==> src/rtl/fetch_unit.sv <==
// fetch_unit: instruction fetch stage driving PC controls, an imem req/ack bus and a one-entry decode buffer
module fetch_unit #(
  parameter int DATA_W = 16,
  parameter int ADDR_W = 16,
  parameter int TIMEOUT_CYCLES = 255
) (
  input  logic              clock,
  input  logic              reset,
  input  logic [ADDR_W-1:0] pc_addr,
  output logic              pc_inc,
  output logic              pc_load,
  output logic [ADDR_W-1:0] pc_in,
  input  logic              jump_valid,
  input  logic [ADDR_W-1:0] jump_target,
  output logic              imem_req,
  output logic [ADDR_W-1:0] imem_addr,
  input  logic              imem_ack,
  input  logic [DATA_W-1:0] imem_rdata,
  output logic              inst_valid,
  output logic [DATA_W-1:0] inst_data,
  output logic [ADDR_W-1:0] inst_pc,
  input  logic              inst_ready,
  output logic              fetch_err
);
  typedef enum logic [1:0] {ISSUE, WAIT, FULL, HALT} state_t;
  state_t state, state_n;
  logic squash, ack, fire, timeout;
  logic [15:0] cnt;
  always_comb begin
    ack = state == WAIT && imem_ack;
    fire = inst_valid && inst_ready && !jump_valid;
    timeout = state == WAIT && !imem_ack && cnt == 16'(TIMEOUT_CYCLES - 1);
    state_n = state;
    if (reset) state_n = ISSUE;
    else if (state == ISSUE) state_n = WAIT;
    else if (ack) state_n = (squash || jump_valid) ? ISSUE : FULL;
    else if (timeout) state_n = HALT;
    else if (state == FULL && (fire || jump_valid)) state_n = ISSUE;
    pc_load = !reset && jump_valid && state != HALT;
    pc_inc = !reset && ack && !squash && !jump_valid;
    pc_in = pc_load ? jump_target : '0;
  end
  always_ff @(posedge clock) begin
    state <= state_n;
    imem_req <= state_n == WAIT;
    inst_valid <= state_n == FULL;
    cnt <= (state == WAIT && state_n == WAIT) ? cnt + 16'd1 : '0;
    if (reset) begin
      squash <= 1'b0;
      imem_addr <= '0;
      inst_data <= '0;
      inst_pc <= '0;
      fetch_err <= 1'b0;
    end else begin
      // a jump seen while the request is in flight poisons the returning data
      if (state == ISSUE) begin
        imem_addr <= pc_addr;
        squash <= jump_valid;
      end
      if (ack) squash <= 1'b0;
      else if (state == WAIT && jump_valid) squash <= 1'b1;
      if (pc_inc) begin
        inst_data <= imem_rdata;
        inst_pc <= imem_addr;
      end
      if (timeout) fetch_err <= 1'b1;
    end
  end
endmodule

==> config.mk <==
export PLATFORM = asap7
export DESIGN_NAME = fetch_unit
export DESIGN_NICKNAME = d
export VERILOG_FILES = /design/src/rtl/fetch_unit.sv
export SDC_FILE = /design/constraint.sdc
export NUM_CORES = 1
export LEC_CHECK = 0
export ABC_AREA = 1
export BUFFER_PORTS_ARGS = -buffer_cell BUFx2_ASAP7_75t_R
export CAP_MARGIN = 40
export CORE_ASPECT_RATIO = 1.75
export CORE_MARGIN = 1.5
export CORE_UTILIZATION = 40
export CORNER = BC
export CTS_CLUSTER_SIZE = 20
export DETAILED_ROUTE_END_ITERATION = 12
export HOLD_SLACK_MARGIN = 2.0
export PLACE_DENSITY = 0.72
export SYNTH_ARGS = -nofsm -noshare
export SYNTH_HDL_FRONTEND = slang
export SYNTH_SLANG_ARGS = --single-unit
==> constraint.sdc <==
# times in ps, capacitances in fF
create_clock -name clock -period 280 [get_ports clock]
set_input_delay 42 -clock clock [delete_from_list [all_inputs] [get_ports clock]]
set_output_delay 42 -clock clock [all_outputs]
set_load 2 [all_outputs]
==> flow_metrics.py, run 1 <==
metrics = {
    "run_status": {
        "outcome": "complete, no violations",
    },
    "clock_tree": {
        "cts_setup_buffers": 0,
        "cts_resized": 0,
        "clock-sinks": 70,
        "clkTransAtPathRegs_ps": 16,
        "cts_tree": "built",
        "clock_path_buffers": 2,
        "ctsHtreeMaxLevel": 3,
        "clock_latency_ps": 46,
        "cts_hold_buf": 0,
        "clockRootBuffer": "BUFx4",
        "cts_made_buffers": 9,
    },
    "worst_setup_path": {
        "regToRegSetupSlack_ps": 59,
        "cpMostUsedCell": "NOR2x2",
        "start_kind": "flop",
        "cp_slowest_cell": "DFFHQNx1",
        "r2r-end": "inst_data[15]",
        "cp.arrival_ps": 208,
        "endpoint": "pc_inc",
        "critical-path-max-stage-delay_ps": 56,
        "r2r-start": "state[1]",
        "reg2reg_depth": 8,
        "crit_family": "simple AND/OR/NAND/NOR gates",
        "crit_type": "flop to output pin",
        "setup.worst_path.start": "state[1]",
        "crit_path_cell_trace": "INVx4, NOR2x2, NAND2x2, NOR2x2, AND2x2, BUFx2",
        "critPathMaxFanout": 14,
        "worstPathRequired_ps": 238,
        "endpoint_kind": "output pin",
        "crit_cells": 6,
        "critPathBufInv": 2,
    },
    "routing": {
        "finalWirelength_um": 1020,
        "ant_nets": 0,
        "first_iter_violations": 35,
        "vias_per_cell": 5.59,
        "wl_per_cell_um": 1.74,
        "dr.pass1.iters": 3,
        "drcViolationCount": 0,
        "vias": 3296,
    },
    "layout": {
        "nNetsFinal": 535,
        "post-route-cell-area_um2": 58.9,
        "syn2layout_area_growth_pct": 27.3,
        "drive_above_1_share": 0.551,
        "diodes": 0,
        "fillers": 613,
    },
    "place": {
        "dpl_cell_area_um2": 57.2,
        "pre_cts_ws_ps": 58.1,
        "routabilityCongestion": 0.516,
        "hpwl_um": 825,
        "io_buffers": 121,
    },
    "floorplanning": {
        "core_area_um2": 114,
        "rows": 52,
        "dieArea_um2": 192,
        "io_pins": 122,
        "start_util": 0.407,
        "die_w_um": 11.1,
        "die_h_um": 17.2,
    },
    "sta": {
        "layout_min_cycle_time_ps": 250,
        "finalClockSkew_ps": 2.64,
        "worst_pin_slew_ps": 93.0,
        "worst_slack_ps": 30.0,
        "slew_violations": 0,
        "hold_viol": 0,
        "max_slew_margin": 0.709,
        "fin_tns_setup_ps": 0,
        "max_freq_mhz": 4000,
        "setup_viol": 0,
        "fin_crit_sh": 0.893,
        "rsz0062_at_grt": "false",
        "holdWs_ps": 9.56,
    },
    "pwr": {
        "design_power_total_mw": 0.834,
        "powerDensity_nw_per_um2": 14200,
        "p_leak_nw": 36.8,
        "ir_worst_vdd_mv": 2.73,
    },
    "global_routing": {
        "track_usage": 0.0657,
        "grt_pass1_vias": 3361,
        "gr-total-overflow": 0,
        "grt_max_degree": 50,
        "grt_pass1_wl_um": 1590,
    },
    "synthesis": {
        "syn_area_um2": 46.2,
        "syn_inst": 362,
        "synth.ff_latch_count": 70,
        "yosys.cell_types.count": 26,
        "synth_warnings": 1,
        "syn_nets": 415,
        "avgSynthCellArea_um2": 0.128,
        "yosysSeqAreaShare": 0.441,
    },
    "run": {
        "maxCapViolations": 0,
    },
    "worst_hold_path": {
        "min_from": "pc_addr[5]",
        "min_path_type": "input port to flop",
    },
}
==> placed cells by master, fill, tap and decap left out, drive strengths merged <==
cell,n
AOI21,4
NAND2,20
NAND3,6
OAI21,5
NOR3,4
OR2,2
AO21,12
DFFHQN,70
AND2,22
OA21,88
XNOR2,2
AO22,1
AND3,13
AND4,1
OA211,1
BUF,139
INV,76
NOR2,20
==> kinds of logic after synthesis <==
kind of cell | synth area share
AO/OA/AOI/OAI | 0.245
buffers and inverters | 0.0984
AND/OR/NAND/NOR | 0.208
flip-flops | 0.441
XOR/XNOR | 0.00694
==> synthesized netlist by cell type <==
cell type | n | area share
AOI21x1 | 4 | 0.010
NOR3x2 | 1 | 0.0063
DFFHQNx1 | 70 | 0.44
NOR2x2 | 3 | 0.0095
AND3x4 | 7 | 0.031
OA21x2 | 88 | 0.19
OA211x2 | 1 | 0.0025
BUFx2 | 13 | 0.020
NAND3x1 | 6 | 0.021
OAI21x1 | 5 | 0.013
NOR3x1 | 3 | 0.010
AO21x1 | 12 | 0.023
XNOR2x2 | 2 | 0.0069
OR2x2 | 2 | 0.0038
NAND2x1 | 19 | 0.036
INVx4 | 1 | 0.0019
NAND2x2 | 1 | 0.0032
AO22x1 | 1 | 0.0028
INVx1 | 75 | 0.071
AND3x1 | 5 | 0.0095
AND2x2 | 22 | 0.042
AND3x2 | 1 | 0.0022
BUFx6f | 1 | 0.0032
BUFx3 | 1 | 0.0019
NOR2x1 | 17 | 0.032
AND4x1 | 1 | 0.0022
==> flip-flops by register name (all words and copies together) (netlist names) <==
register and flops:
inst_valid 1, imem_req 1, fetch_err 1, state 2
inst_pc 16, cnt 16, squash 1, inst_data 16
imem_addr 16
==> power by group <==
part	switching (mW)	total [mW]	leakage [nW]	internal [mW]
Combinational	0.0754	0.154	24.0	0.0786
Clock	0.124	0.267	1.32	0.142
Sequential	0.00800	0.413	11.4	0.405
Total	0.207	0.834	36.8	0.626
==> worst register-to-register path: cells and delay by family (launching register included) <==
family,cells,stage delay [ps]
compound gates,1,20
buf+inv,4,99
flops,1,56
simple gates,3,39
==> how the worst min path moves through the flow <==
stage / cells past startpoint / endpoint / slack, ps
global route: 2 / imem_addr[14] / 6
CTS: 2 / inst_data[2] / 9
floorplan: 1 / cnt[10] / 39
global placement: 1 / cnt[10] / 41
detailed placement: 1 / cnt[10] / 41
finish: 2 / imem_addr[5] / 10
==> routing by layer <==
| metal | share of wire | routed length, um | track usage |
|---|---|---|---|
| M7 | 0 | 0 | 0 |
| M6 | 0 | 0 | 0 |
| M4 | 0.074 | 76 | 0.0256 |
| M5 | 0.084 | 86 | 0.0407 |
| M3 | 0.52 | 529 | 0.142 |
| M2 | 0.32 | 331 | 0.111 |
==> area by class of cell <==
class / count / area (um^2) / share of cell area
inverters: 76 / 3.37 / 0.0572
clock buffers: 15 / 1.68 / 0.0285
well taps: 104 / 3.03 / 0.0515
multi-input cells: 201 / 21.3 / 0.362
repair buffers: 124 / 9.08 / 0.154
flip-flops and latches: 70 / 20.4 / 0.347
==> stage by stage <==
stage	std cells	utilization
3_5_place_dp	575	0.503
4_1_cts	590	0.518
5_1_grt	590	0.518
2_1_floorplan	362	-
3_3_place_gp	575	0.503
6_report	590	0.518
No activity file was read; power rests on OpenSTA's default activity.
==> run 2: changes to the inputs <==
- CORE_ASPECT_RATIO: 1.75 -> 1.25
- HOLD_SLACK_MARGIN: 2.0 -> 5.0
==> run 2 against run 1 <==
Net effect: via count is 0.64% higher; wire length is 3.7% lower; largest cell class unchanged; non-clock buffer count stayed put; sequential power hardly changed; sequential share of layout area hardly changed; design area hardly changed; register-to-register slack worse by 13 ps; clock-buffer cell count is 1 lower; setup slack worse by 1.4 ps; fmax is 0.58% lower.
==> flow_metrics.py, run 2 (synthesized netlist as in run 1, its figures left out) <==
metrics = {
    "sta": {
        "fin_tns_setup_ps": 0,
        "hold_viol": 0,
        "worst_pin_slew_ps": 92.0,
        "rsz0062_at_grt": "false",
        "finalClockSkew_ps": 3.28,
        "fin_crit_sh": 0.898,
        "slew_violations": 0,
        "layout_min_cycle_time_ps": 251,
        "max_freq_mhz": 3980,
        "setup_viol": 0,
        "max_slew_margin": 0.712,
    },
    "worst_setup_path": {
        "cp.arrival_ps": 209,
        "setup.worst_path.start": "state[1]",
        "worstPathRequired_ps": 238,
        "endpoint_kind": "output pin",
        "critPathMaxFanout": 14,
        "cpMostUsedCell": "NOR2x2",
        "crit_type": "flop to output pin",
        "cp_slowest_cell": "DFFHQNx1",
        "critical-path-max-stage-delay_ps": 55,
        "start_kind": "flop",
        "r2r-start": "state[1]",
        "crit_path_cell_trace": "INVx4, NOR2x2, NAND2x2, NOR2x2, AND2x2, BUFx2",
    },
    "layout": {
        "layout.cells.most_common": "BUFx2",
        "nNetsFinal": 535,
        "fin_cells": 574,
        "final_cell_mix": "122 x BUFx2, 88 x OA21x2, 75 x INVx1",
        "syn2layout_area_growth_pct": 27.1,
        "diodes": 0,
        "drive_above_1_share": 0.551,
    },
    "routing": {
        "ant_nets": 0,
        "vias": 3317,
        "first_iter_violations": 79,
        "finalWirelength_um": 986,
        "dr.pass1.iters": 3,
        "wl_per_cell_um": 1.72,
        "drcViolationCount": 0,
        "vias_per_cell": 5.78,
    },
    "clock_tree": {
        "cts_setup_buffers": 0,
        "clock_path_buffers": 2,
        "ctsHtreeMaxLevel": 3,
        "cts_made_buffers": 9,
        "clockRootBuffer": "BUFx4",
        "clkTransAtPathRegs_ps": 18,
        "cts_tree": "built",
        "cts_resized": 0,
        "clock-sinks": 70,
        "clock_latency_ps": 47,
        "cts_hold_buf": 0,
    },
    "pwr": {
        "ir_worst_vdd_mv": 4.60,
        "powerDensity_nw_per_um2": 15000,
        "design_power_total_mw": 0.885,
        "p_leak_nw": 37.2,
    },
    "floorplanning": {
        "start_util": 0.407,
        "dieArea_um2": 190,
        "die_h_um": 15.0,
        "core_area_um2": 114,
        "io_pins": 122,
        "die_w_um": 12.6,
        "rows": 44,
    },
    "place": {
        "io_buffers": 121,
        "placed_cells": 559,
        "hpwl_um": 793,
        "routabilityCongestion": 0.514,
    },
    "global_routing": {
        "gr-total-overflow": 0,
        "grt_max_degree": 34,
        "track_usage": 0.0640,
        "grt_pass1_wl_um": 1580,
        "grt_pass1_vias": 3260,
    },
    "run": {
        "maxCapViolations": 0,
    },
    "worst_hold_path": {
        "min_path_type": "input port to flop",
        "min_from": "pc_addr[4]",
    },
    "run_status": {
        "outcome": "complete, no violations",
    },
}
==> run 2: changes by cell type in the layout (fill, tap and decap cells not counted), sizes merged <==
cell / before / now
BUF: 139 / 138
INV: 76 / 77
==> run 2: final timing paths <==
kind              slack (ps)  depth (start not counted)            to
setup / recovery          29                          6        pc_inc
hold / removal             9                          2  imem_addr[4]
setup reg to reg          46                          8    inst_pc[2]
hold reg to reg           43                          1       cnt[10]
==> run 2: layout make-up <==
type / count / area [um^2]
fill: 597 / 54.7
multi-input combinational: 201 / 21.3
sequential: 70 / 20.4
timing repair buffer: 124 / 9.08
inverter: 76 / 3.37
tap: 88 / 2.57
clock buffer: 14 / 2.01
clock inverter: 1 / 0.0729
==> run 2: routing by layer <==
metal | global-route usage | part of all wire | wire length (um)
M2 | 0.129 | 0.38 | 371
M3 | 0.121 | 0.45 | 444
M4 | 0.0232 | 0.080 | 79
M5 | 0.0406 | 0.091 | 90
M6 | 0 | 0 | 0
M7 | 0 | 0 | 0
==> run 2: critical path: cells and delay by family (launching register included) <==
family,cells,cell delay (ps)
DFF,1,55
buffers and inverters,2,36
and+or+nand+nor,4,66
==> run 2: report_power, final <==
| part | internal, mW | switching [mW] |
|---|---|---|
| Combinational | 0.0784 | 0.0749 |
| Clock | 0.187 | 0.132 |
| Sequential | 0.405 | 0.00799 |
| Total | 0.670 | 0.215 |
==> run 2: stage by stage <==
step                      hold slack [ps]  instance area, um^2  utilization  setup slack (ps)
after floorplan                      39.3                 46.2            -              81.4
after CTS                            8.03                 58.8        0.518              29.6
after detailed placement             43.1                 56.7        0.499              42.2
after global routing                 6.34                 58.8        0.518              19.2
after global placement               42.3                 56.7        0.499              45.6
final                                8.64                 58.8        0.518              28.6
==> run 3: changes to the inputs <==
- ABC_AREA: 1 -> not set
- CTS_BUF_LIST: not set -> BUFx16f_ASAP7_75t_R
- PLACE_DENSITY: 0.72 -> 0.73
==> run 3 against run 2 <==
Net effect: worst hold slack better by 14 ps; global-route usage down 0.25 points; via count down 3.8%; first-iteration DRC count down 3.8%; sequential cell count unchanged; power up 14%; combinational power down 12%; critical path depth down 2; fmax up 2.0%; synthesized cell count down 8.3%; sequential power up 3%; largest power group is now clock.
==> flow_metrics.py, run 3 <==
metrics = {
    "sta": {
        "max_slew_margin": 0.691,
        "worst_pin_slew_ps": 98.8,
        "holdWs_ps": 22.5,
        "setup_viol": 0,
        "fin_tns_setup_ps": 0,
        "max_freq_mhz": 4060,
        "finalClockSkew_ps": 2.98,
        "hold_viol": 0,
        "rsz0062_at_grt": "false",
        "slew_violations": 0,
        "layout_min_cycle_time_ps": 246,
        "fin_crit_sh": 0.880,
    },
    "global_routing": {
        "track_usage": 0.0615,
        "grt_pass1_wl_um": 1430,
        "gr-total-overflow": 0,
        "grt_pass1_vias": 3089,
        "grt_max_degree": 50,
    },
    "layout": {
        "post-route-util": 0.539,
        "final_cell_mix": "121 x BUFx2, 70 x DFFHQNx1, 61 x INVx1",
        "layout.cells.most_common": "BUFx2",
        "diodes": 0,
        "drive_above_1_share": 0.503,
        "syn2layout_area_growth_pct": 30.7,
        "fillers": 516,
        "nNetsFinal": 499,
    },
    "clock_tree": {
        "cts_hold_buf": 0,
        "clockRootBuffer": "BUFx16f",
        "cts_tree": "built",
        "cts_resized": 0,
        "clkTransAtPathRegs_ps": 8,
        "clock-sinks": 70,
        "clock_path_buffers": 2,
        "clock_latency_ps": 36,
        "cts_made_buffers": 9,
        "ctsHtreeMaxLevel": 3,
        "cts_setup_buffers": 0,
    },
    "worst_hold_path": {
        "min_path_type": "input port to flop",
        "min_from": "reset",
        "worstHoldPathCells": 2,
        "min_to": "inst_valid",
    },
    "worst_setup_path": {
        "critical-path-max-stage-delay_ps": 63,
        "reg2reg_depth": 5,
        "endpoint_kind": "output pin",
        "r2r-end": "inst_pc[7]",
        "r2r-start": "state[1]",
        "crit_path_cell_trace": "INVx1, OR5x2, NOR2x1, BUFx2",
        "critPathMaxFanout": 18,
        "cp.arrival_ps": 204,
        "crit_family": "simple AND/OR/NAND/NOR gates",
        "cp_slowest_cell": "OR5x2",
        "worstPathRequired_ps": 238,
        "crit_cells": 4,
        "crit_type": "flop to output pin",
        "start_kind": "flop",
        "regToRegSetupSlack_ps": 61,
        "critPathBufInv": 2,
    },
    "pwr": {
        "swShare": 0.235,
        "pwr-share-seq": 0.419,
        "powerDensity_nw_per_um2": 18000,
        "ir_worst_vdd_mv": 5.86,
        "p_leak_nw": 35.7,
        "pwr-share-clk": 0.448,
        "p_comb_frac": 0.133,
        "p_switching_mw": 0.238,
        "p_int_mw": 0.775,
    },
    "synthesis": {
        "synthTopCellsByArea": "DFFHQNx1 47%, OA211x2 13%, NAND2x1 11%, INVx1 6.0%, AND2x2 4.9%",
        "syn_inst": 332,
        "yosysTopAreaCell": "DFFHQNx1",
        "synth_warnings": 1,
        "yosys.cell_types.count": 28,
        "yosys_most_used_dff": "DFFHQNx1",
        "syn_nets": 385,
        "synth.top_cell.area_share": 0.473,
        "synth_top_cells_by_count": "70 x DFFHQNx1, 59 x INVx1, 56 x NAND2x1",
        "syn_area_um2": 43.2,
        "synthArstFlopShare": 0,
        "avgSynthCellArea_um2": 0.130,
        "yosysSeqAreaShare": 0.473,
        "synth.ff_latch_count": 70,
        "yosysMostFrequentCell": "DFFHQNx1",
    },
    "place": {
        "hpwl_um": 714,
        "routabilityCongestion": 0.527,
        "io_buffers": 121,
    },
    "routing": {
        "drcViolationCount": 0,
        "vias_per_cell": 5.99,
        "finalWirelength_um": 917,
        "vias": 3191,
        "dr.pass1.iters": 3,
        "wl_per_cell_um": 1.72,
        "first_iter_violations": 76,
        "ant_nets": 0,
    },
    "floorplanning": {
        "rows": 42,
        "die_w_um": 12.3,
        "start_util": 0.412,
        "dieArea_um2": 180,
        "die_h_um": 14.6,
        "io_pins": 122,
        "core_area_um2": 105,
    },
    "run_status": {
        "outcome": "complete, no violations",
    },
    "run": {
        "maxCapViolations": 0,
    },
}
run 3: worst max path at each step:
| stage | from | endpoint | slack, ps |
|---|---|---|---|
| 2_1_floorplan | reset | pc_in[10] | 73 |
| 3_3_place_gp | state[1] | inst_pc[9] | 66 |
| 3_5_place_dp | state[1] | inst_pc[7] | 61 |
| 4_1_cts | state[1] | pc_inc | 31 |
| 5_1_grt | state[1] | pc_inc | 25 |
| 6_report | state[1] | pc_inc | 34 |
run 3: area by class of cell:
| type | count | area, um^2 | share of cell area |
|---|---|---|---|
| multi-input cells | 181 | 18.5 | 0.329 |
| clock inverters | 5 | 0.262 | 0.00465 |
| clock buffers | 9 | 2.89 | 0.0512 |
| flip-flops and latches | 70 | 20.4 | 0.362 |
| repair buffers | 125 | 9.29 | 0.165 |
| well taps | 84 | 2.45 | 0.0434 |
| inverters | 59 | 2.58 | 0.0457 |
run 3: metal layers:
layer / vias up / wire length, um / global-route usage
M1: 1301 / - / -
M2: 1613 / 339 / 0.122
M3: 181 / 422 / 0.121
M4: 96 / 65 / 0.0235
M5: 0 / 90 / 0.0355
M6: 0 / 0 / 0
M7: - / 0 / 0
run 3: power by group through the flow:
stage / logic, mW / clock network [mW] / registers (mW)
floorplan: 0.0908 / 0 / 0.430
global placement: 0.134 / 0 / 0.433
detailed placement: 0.135 / 0 / 0.433
CTS: 0.136 / 0.458 / 0.425
global route: 0.142 / 0.470 / 0.425
finish: 0.134 / 0.454 / 0.425
run 3: kinds of logic after synthesis:
logic type,Yosys count,share of synthesized area
AO/OA/AOI/OAI,60,0.160
flip-flops,70,0.473
XOR/XNOR,5,0.0186
AND/OR/NAND/NOR,116,0.250
buffers and inverters,81,0.0982
run 3: stage by stage:
step           total power, mW  setup WS (ps)  area, um^2  cells
2_1_floorplan            0.521           72.8        43.2    332
4_1_cts                   1.02           31.3        56.4    533
3_3_place_gp             0.566           66.2        53.3    519
6_report                  1.01           33.6        56.4    533
3_5_place_dp             0.568           61.2        53.3    519
5_1_grt                   1.04           25.4        56.4    533
